### src/rtl/data_mem_arbiter.sv
// Shares the single data-memory port between the CPU load/store path and an external requester.
// Ownership is registered round-robin with a bounded hold; the CPU is stalled while it waits.
module data_mem_arbiter #(
  parameter int ADDRESS_WIDTH = 32,
  parameter int DATA_WIDTH    = 32,
  parameter int HOLD_MAX      = 4
) (
  input  logic                     clk_i,
  input  logic                     rst_ni,
  input  logic                     cpu_req_i,
  input  logic                     cpu_we_i,
  input  logic [ADDRESS_WIDTH-1:0] cpu_addr_i,
  input  logic [DATA_WIDTH-1:0]    cpu_wdata_i,
  output logic                     cpu_gnt_o,
  output logic [DATA_WIDTH-1:0]    cpu_rdata_o,
  output logic                     cpu_stall_o,
  input  logic                     ext_req_i,
  input  logic                     ext_we_i,
  input  logic [ADDRESS_WIDTH-1:0] ext_addr_i,
  input  logic [DATA_WIDTH-1:0]    ext_wdata_i,
  output logic                     ext_gnt_o,
  output logic [DATA_WIDTH-1:0]    ext_rdata_o,
  output logic                     mem_we_o,
  output logic [ADDRESS_WIDTH-1:0] mem_addr_o,
  output logic [DATA_WIDTH-1:0]    mem_wdata_o,
  input  logic [DATA_WIDTH-1:0]    mem_rdata_i,
  output logic [15:0]              contention_o
);

  typedef enum logic [1:0] {IDLE = 2'd0, CPU = 2'd1, EXT = 2'd2} owner_t;

  localparam int CNT_W = $clog2(HOLD_MAX + 1);
  localparam logic [CNT_W-1:0] HOLD_LAST = CNT_W'(HOLD_MAX - 1);
  localparam logic [CNT_W-1:0] HOLD_SAT  = CNT_W'(HOLD_MAX);

  owner_t           owner;
  owner_t           owner_next;
  owner_t           last_owner;
  logic [CNT_W-1:0] beat_cnt;
  logic             owner_req;
  logic             hold_done;

  // The beat completing this cycle is the one that would reach HOLD_MAX.
  assign hold_done = (beat_cnt >= HOLD_LAST);
  assign owner_req = ((owner == CPU) && cpu_req_i) || ((owner == EXT) && ext_req_i);

  always_ff @(posedge clk_i or negedge rst_ni) begin
    if (!rst_ni) begin
      owner      <= IDLE;
      last_owner <= EXT;
      beat_cnt   <= '0;
    end else begin
      owner <= owner_next;
      if (owner_next != IDLE) begin
        last_owner <= owner_next;
      end
      if (owner_next != owner) begin
        beat_cnt <= '0;
      end else if (owner_req && (beat_cnt != HOLD_SAT)) begin
        beat_cnt <= beat_cnt + 1'b1;
      end
    end
  end

  always_comb begin
    owner_next = owner;
    case (owner)
      IDLE: begin
        if (cpu_req_i && ext_req_i) begin
          if (last_owner == CPU) owner_next = EXT;
          else                   owner_next = CPU;
        end else if (cpu_req_i) begin
          owner_next = CPU;
        end else if (ext_req_i) begin
          owner_next = EXT;
        end else begin
          owner_next = IDLE;
        end
      end
      CPU: begin
        if (!cpu_req_i) begin
          if (ext_req_i) owner_next = EXT;
          else           owner_next = IDLE;
        end else if (ext_req_i && hold_done) begin
          owner_next = EXT;
        end
      end
      EXT: begin
        if (!ext_req_i) begin
          if (cpu_req_i) owner_next = CPU;
          else           owner_next = IDLE;
        end else if (cpu_req_i && hold_done) begin
          owner_next = CPU;
        end
      end
      default: owner_next = IDLE;
    endcase
  end

  always_comb begin
    cpu_gnt_o   = 1'b0;
    ext_gnt_o   = 1'b0;
    mem_we_o    = 1'b0;
    mem_addr_o  = '0;
    mem_wdata_o = '0;
    case (owner)
      CPU: begin
        cpu_gnt_o   = 1'b1;
        mem_we_o    = cpu_req_i && cpu_we_i;
        mem_addr_o  = cpu_addr_i;
        mem_wdata_o = cpu_wdata_i;
      end
      EXT: begin
        ext_gnt_o   = 1'b1;
        mem_we_o    = ext_req_i && ext_we_i;
        mem_addr_o  = ext_addr_i;
        mem_wdata_o = ext_wdata_i;
      end
      default: ;
    endcase
  end

  assign cpu_rdata_o = mem_rdata_i;
  assign ext_rdata_o = mem_rdata_i;
  assign cpu_stall_o = cpu_req_i && !cpu_gnt_o;

  always_ff @(posedge clk_i or negedge rst_ni) begin
    if (!rst_ni) begin
      contention_o <= '0;
    end else if (cpu_stall_o && (contention_o != 16'hFFFF)) begin
      contention_o <= contention_o + 16'd1;
    end
  end

endmodule

### config.mk
export PLATFORM = ihp-sg13g2
export DESIGN_NAME = data_mem_arbiter
export DESIGN_NICKNAME = d
export VERILOG_FILES = /design/src/rtl/data_mem_arbiter.sv
export SDC_FILE = /design/constraint.sdc
export NUM_CORES = 1
export LEC_CHECK = 0
export BUFFER_PORTS_ARGS = -buffer_cell sg13g2_buf_2
export CAP_MARGIN = 20
export CORE_ASPECT_RATIO = 1.1
export CORE_MARGIN = 25
export CORE_UTILIZATION = 35
export CTS_CLUSTER_SIZE = 5
export DETAILED_ROUTE_END_ITERATION = 10
export GPL_TIMING_DRIVEN = 0
export PLACE_DENSITY = 0.83
export RECOVER_POWER = 100
export SLEW_MARGIN = 5
export SYNTH_ARGS = -nofsm -noshare
export SYNTH_HDL_FRONTEND = slang
export SYNTH_SLANG_ARGS = --single-unit
### constraint.sdc
create_clock -name clk_i -period 1.2 [get_ports clk_i]
set_clock_uncertainty 0.1 [all_clocks]
set_input_delay 0.12 -clock clk_i [delete_from_list [all_inputs] [get_ports clk_i]]
set_output_delay 0.12 -clock clk_i [all_outputs]
set_load 0.02 [all_outputs]
==> results of run 1 <==
## how the worst max path moves through the flow
stage | from | slack, ns | end
2_1_floorplan | contention_o[1] | 0.07 | contention_o[12]
3_3_place_gp | owner[1] | -0.03 | mem_wdata_o[5]
3_5_place_dp | owner[1] | -0.45 | mem_wdata_o[26]
4_1_cts | owner[1] | -0.15 | mem_wdata_o[22]
5_1_grt | owner[1] | -0.26 | mem_wdata_o[6]
6_report | owner[1] | -0.18 | mem_wdata_o[22]
## flip-flops by register name (all words and copies together) (netlist names)
| register | flops |
|---|---|
| owner | 2 |
| last_owner | 2 |
| contention_o | 16 |
| beat_cnt | 3 |
## routing by layer
metal | track usage (%) | up-vias
Metal2 | 33.94 | 1828
Metal1 | - | 1775
Metal5 | 0.3042 | -
Metal4 | 2.168 | 15
Metal3 | 19.22 | 284
## repair_timing
| action | 4_1_cts | 5_1_grt |
|---|---|---|
| resized for setup | 115 | 51 |
| endpoints found under the setup margin | 72 | 81 |
| setup buffers | 14 | 24 |
| pin swaps | 38 | 31 |
| hold buffers | 0 | 0 |
## power groups by stage
| stage | combinational, W | sequential [W] | clock, W |
|---|---|---|---|
| 4_1_cts | 0.00221 | 0.00137 | 0.000322 |
| 3_5_place_dp | 0.00163 | 0.00138 | 0 |
| 2_1_floorplan | 0.000772 | 0.00142 | 0 |
| 6_report | 0.00246 | 0.00137 | 0.000317 |
| 5_1_grt | 0.00259 | 0.00138 | 0.000360 |
| 3_3_place_gp | 0.00156 | 0.00136 | 0 |
## cells by family after synthesis
group / Yosys count / share of synthesized area, %
buffers and inverters: 158 / 27.19
xor gates and xnor gates: 8 / 3.052
muxes: 1 / 0.4770
and+or+nand+nor: 58 / 14.98
DFF: 23 / 29.62
AOI/OAI and AO/OA: 89 / 24.69
## cell usage in the layout, fill, tap and decap left out, drive strengths merged, types with 4 or more instances in the layout
cell    instances
buf           423
inv            77
a22oi          65
dfrbpq         23
a21oi          17
nand3          12
nor2            9
nor3            7
xor2            5
and2            4
nand4           4
nand2           4
nor4            4
## cell type report
type,count,area (um2)
clock inverter,1,5.443
fill,464,2357
sequential,23,1143
timing repair buffer,337,3988
inverter,76,448.2
multi-input combinational,156,1700
clock buffer,5,72.58
buffer,81,751.2
## worst max-delay path, delay by kind of cell (launching register included)
| family | cells | cell delay, ns |
|---|---|---|
| AOI/OAI and AO/OA | 1 | 0.06 |
| and+or+nand+nor | 1 | 0.06 |
| buffers and inverters | 9 | 0.65 |
| DFF | 1 | 0.19 |
## metrics by stage
step                setup slack, ns  hold WS (ns)
floorplan                   0.06870        0.1170
global placement           -0.02872        0.1766
detailed placement          -0.4459        0.1883
CTS                         -0.1538        0.1058
global route                -0.2595        0.1006
finish                      -0.1832        0.1081
==> results by group, run 1 <==
Yosys
  – Synth Instances: 337
  – Synthesized Nets: 503
  – Seq/Total Area, Yosys: 29.62%
  – #FFs+latches synth: 23
  – Synth warnings: 1
  – Synth unique cells: 26
  – Synth area leader: dfrbpq_1
  – Post-Syn Area: ~3800 um2
  – Primary FF master, synth: dfrbpq_1
  – Syn_area_per_cell: 11.30 um2
  – Top cells by area, synth: dfrbpq_1 (30%), a22oi_1 (19%), buf_1 (13%)
  – Synth top area share: between 20% and 30%
  – Top cells by count, synth: inv_1 (76), buf_1 (68), a22oi_1 (65)
  – Most frequent cell after synthesis: inv_1

Floorplan
  – Core ar.: 10470 um2
  – Die H: 159.4 um
  – Row count: 28
  – I/O pin count: around 310
  – Initial Util: a little over a third
  – # Taps: 0
  – Total die area: 23820 um2
  – Die X-Extent: 149.4 um

Clocking
  – CTS Buf Count: 5
  – Clock sink count: 23
  – Clk root buf: buf_4
  – Worst-skew pair later-pin latency: 0.19 ns
  – Clock Path Buffers: 2
  – TritonCTS clock tree: built
  – CTS clk-pin slew, worst paths: 0.04 ns
  – H-tree depth: 2

Critical path
  – Crit Path Max Fanout: 8
  – Worst Path Arrival: 1.16 ns
  – Most numerous cell on the critical path: buf_8
  – Crit path capture type: output port
  – Crit path launch type: register
  – Reg-to-reg endpoint: beat_cnt[2]
  – Slowest stage delay, CP: 0.19 ns
  – CP max stage cell: dfrbpq_1
  – Worst Path Required: 0.98 ns
  – Worst R2R Path Depth: 8
  – Critical path type: register to output port
  – R2R setup slack: -0.02 ns
  – R2R Path Start: owner[1]
  – CP Cell Sequence: buf_2 > buf_8 > inv_8 > nor2_2 > buf_8 > buf_2 > buf_8 > buf_16 > a22oi_1 > inv_1 > buf_8

Run status
  – Status: finished, violations left
  – Failing checks: negative setup slack

STA
  – Minimum clock period: 1.383 ns
  – Final setup vio count: 68
  – Measured slew at the worst slew-check pin: between 0.2 and 0.25 ns
  – Fin crit share: 115.3%
  – Final Max Tran Viols: 0
  – RSZ-0062 raised after global routing: yes
  – Max-fanout violation count: 0
  – Final Hold Viols: 0
  – Final worst slack: -0.1832 ns
  – TNS Setup: -8.833 ns
  – Max Clk Rate: 723.0 MHz
  – Slew headroom: around 91%

Detailed routing
  – DRT iter0 DRCs: 434
  – Wire per inst: 37.67 um
  – Routed Antenna Nets: 0
  – DR vias/cell: about 5.7
  – Wire length after detailed routing: 25580 um
  – Vias after detailed routing: a little under 4000
  – Metal2 WL: 12560 um
  – WL Metal4: 2504 um
  – Top sig layer: Metal5
  – DR DRC count: 0
  – Metal3 WL: 10320 um
  – TritonRoute pass-1 iters: 4

Layout
  – Finished layout cell area: 8109 um2
  – Layout area overhead: 113.0%
  – Util after Layout: 77.48%
  – Non-Filler Instances: between 600 and 700
  – Nets: 846
  – Antenna diodes: 0
  – Layout cell share with drive strength beyond 1: 40.94%

Pwr
  – Sw Share: 34.94%
  – Leak pwr: 244.5 nW
  – Comb power frac: 59.4%
  – Internal: 0.002695 W
  – Maximum vdd drop: 9504 uV
  – Power Total: 0.004143 W
  – PD cells: around 510 nW/um2
  – Flop pwr share: 33.0%
  – Switching power total: around 0.0014 W
  – Clk pwr share: 7.6%

Place
  – Number of placed instances, taps included: 639
  – Routability cong.: between 0.6 and 0.7
  – Final HPWL DP: 20460 um
  – IO buf count: roughly 280
  – Dpl cell area: 6508 um2

GRT
  – Initial antenna violation count: 0
  – Pin count of the biggest net entering global routing: 9
  – Global-route wire length before repair: 33010 um
  – Global Route Usage Sum: 13.49%
  – Vias in the first global route: between 3000 and 4000
  – Remaining global-route overflow: 0

Flow run
  – Max cap viols: 0

Worst hold path
  – Worst hold path type: primary input to asynchronous set/reset pin
Power figures use the tool's default switching activity.
==> inputs of run 2 (changes only) <==
CORE_ASPECT_RATIO = 0.9   (was 1.1)
==> run 2 against run 1 <==
Net effect:
- the flow still finishes with violations (negative setup slack)
- critical path depth fell by 1
- sequential power barely moved
- worst hold slack improved by 0.048 ns
- sequential cell count did not move
- non-clock buffer count fell by 9
- largest cell class unchanged
- clock-buffer cell count did not move
- critical endpoint is now mem_addr_o[30]
- largest power group unchanged
- first-iteration DRC count fell by 14%
- clock power rose by 2%
- register-to-register slack got worse by 0.09 ns
- die area barely moved
- via count rose by 3.9%
==> results by group, run 2 (same netlist as run 1, synthesis figures left out) <==
STA
  – Max-fanout violation count: 0
  – Measured slew at the worst slew-check pin: 0.2327 ns
  – Minimum clock period: 1.412 ns
  – Slew headroom: 90.72%
  – Final Hold Viols: 0
  – Fin crit share: 117.6%
  – Final setup vio count: 80
  – TNS Setup: -11.21 ns
  – RSZ-0062 raised after global routing: yes
  – Final worst slack: -0.2116 ns
  – Final Max Tran Viols: 0
  – Hold Slack: ~0.16 ns
  – Max Clk Rate: 708.4 MHz

Clocking
  – Clock sink count: 23
  – TritonCTS clock tree: built
  – CTS clk-pin slew, worst paths: 0.05 ns
  – H-tree depth: 2
  – Clk root buf: buf_4
  – Worst-skew pair later-pin latency: 0.19 ns
  – CTS Buf Count: 5
  – Clock Path Buffers: 2
  – Post-cts hold buffer count: 0

Layout
  – Largest Register: contention_o
  – Fillers: about 410
  – Largest registers: contention_o (16), beat_cnt (3)
  – Layout area overhead: 116.3%
  – Most frequent cells in the layout: buf_1 (171), buf_2 (152), buf_8 (73), inv_1 (65), a22oi_1 (65)
  – Max FFs per register: 16
  – Commonest non-fill, non-tap cell in the layout: buf_1
  – Finished layout cell area: 8232 um2
  – Layout cell share with drive strength beyond 1: 40.30%
  – Antenna diodes: 0
  – Nets: roughly 840

Critical path
  – Crit Path Max Fanout: 8
  – Reg-to-reg endpoint: contention_o[8]
  – R2R setup slack: -0.11 ns
  – Worst Path Required: 0.98 ns
  – Worst Path Arrival: 1.19 ns
  – Crit path capture type: output port
  – Crit path launch type: register
  – Worst R2R Path Depth: 6
  – R2R Path Start: owner[1]
  – Critical path type: register to output port

Place
  – Dpl cell area: 6508 um2
  – Final HPWL DP: about 21000 um
  – IO buf count: roughly 280
  – Place WS: -0.2784 ns
  – Routability cong.: 0.7009

GRT
  – Global Route Usage Sum: 13.34%
  – Initial antenna violation count: 0
  – Remaining global-route overflow: 0
  – Pin count of the biggest net entering global routing: 9
  – Global-route wire length before repair: 33300 um
  – Vias in the first global route: 3522

Detailed routing
  – TritonRoute pass-1 iters: 5
  – Vias after detailed routing: 4053
  – Wire per inst: 39.43 um
  – Routed Antenna Nets: 0
  – Wire length after detailed routing: 26420 um
  – DR vias/cell: 6.049
  – DR DRC count: 0
  – DRT iter0 DRCs: 374

Pwr
  – Power Total: 0.004200 W
  – Internal: around 0.0027 W
  – Leak pwr: 242.3 nW
  – Sw Share: 35.26%
  – Switching power total: 0.001481 W
  – Comb power frac: 59.4%
  – Maximum vdd drop: 6609 uV
  – Flop pwr share: 32.9%
  – PD cells: 510.2 nW/um2
  – Clk pwr share: a little under 8%

Run status
  – Status: finished, violations left
  – Failing checks: negative setup slack

Floorplan
  – Die H: 148.9 um
  – Core ar.: 10340 um2
  – Die X-Extent: 159.9 um
  – I/O pin count: 314
  – Total die area: 23820 um2
  – Initial Util: 36.81%
  – Row count: 25
  – # Taps: 0

Flow run
  – Max cap viols: 0

Worst hold path
  – Worst hold path type: primary input to asynchronous set/reset pin
## run 2: changes by cell type in the layout (fill, tap and decap cells not counted), moves of 2 or more
cell | previous run | this run
dfrbpq_1 | 14 | 20
buf_1 | 177 | 171
buf_2 | 161 | 152
a21oi_1 | 16 | 14
buf_4 | 10 | 7
a21oi_2 | 1 | 3
dfrbpq_2 | 9 | 3
buf_16 | 7 | 11
buf_8 | 68 | 73
## run 2: worst max-delay path by stage
stage / start / end / slack, ns / cells after the start
2_1_floorplan: contention_o[1] / contention_o[12] / 0.07 / 4
4_1_cts: owner[1] / mem_wdata_o[6] / -0.11 / 10
6_report: owner[1] / mem_addr_o[30] / -0.21 / 10
3_5_place_dp: owner[0] / mem_addr_o[6] / -0.28 / 9
5_1_grt: owner[1] / mem_wdata_o[5] / -0.28 / 10
3_3_place_gp: owner[1] / mem_wdata_o[6] / 0.008 / 8
## run 2: layout make-up
cell class / count / area (um2) / share of cell area, %
clock inverters: 1 / 5.443 / 0.06612
plain buffers: 82 / 854.6 / 10.38
multi-input cells: 156 / 1716 / 20.85
flip-flops and latches: 23 / 1132 / 13.75
inverters: 76 / 435.5 / 5.290
repair buffers: 327 / 4015 / 48.78
clock buffers: 5 / 72.58 / 0.8816
## run 2: layer usage
metal	track usage (%)	wire, um	up-vias
Metal1	-	-	1755
Metal2	34.78	13390	1998
Metal3	19.46	10690	290
Metal4	0.7923	2112	10
Metal5	0.3673	227	-
## run 2: what timing repair did
item | 4_1_cts | 5_1_grt
endpoints found under the hold margin | 0 | 0
resized for setup | 107 | 61
pin swaps | 33 | 31
setup buffers | 16 | 12
setup endpoints to repair | 71 | 75
## run 2: critical path, stage by stage, from the launching register on
cell	delay (ns)
dfrbpq_1	0.21
buf_2	0.10
inv_2	0.03
nor2_2	0.09
buf_1	0.10
buf_2	0.08
buf_8	0.08
buf_16	0.07
a22oi_1	0.06
inv_1	0.09
buf_8	0.10
## run 2: power by group through the flow
stage                     Sequential, W  Combinational, W  Clock, W
after CTS                       0.00137           0.00218  0.000320
final                           0.00138           0.00249  0.000324
after global placement          0.00136           0.00157         0
after global routing            0.00140           0.00261  0.000359
after detailed placement        0.00138           0.00165         0
after floorplan                 0.00142          0.000772         0
## run 2: metrics by stage
step	utilization, %	instances
final	79.60	670
after global routing	79.60	670
after CTS	74.70	660
after detailed placement	62.93	639
after global placement	61.46	618
after floorplan	-	337
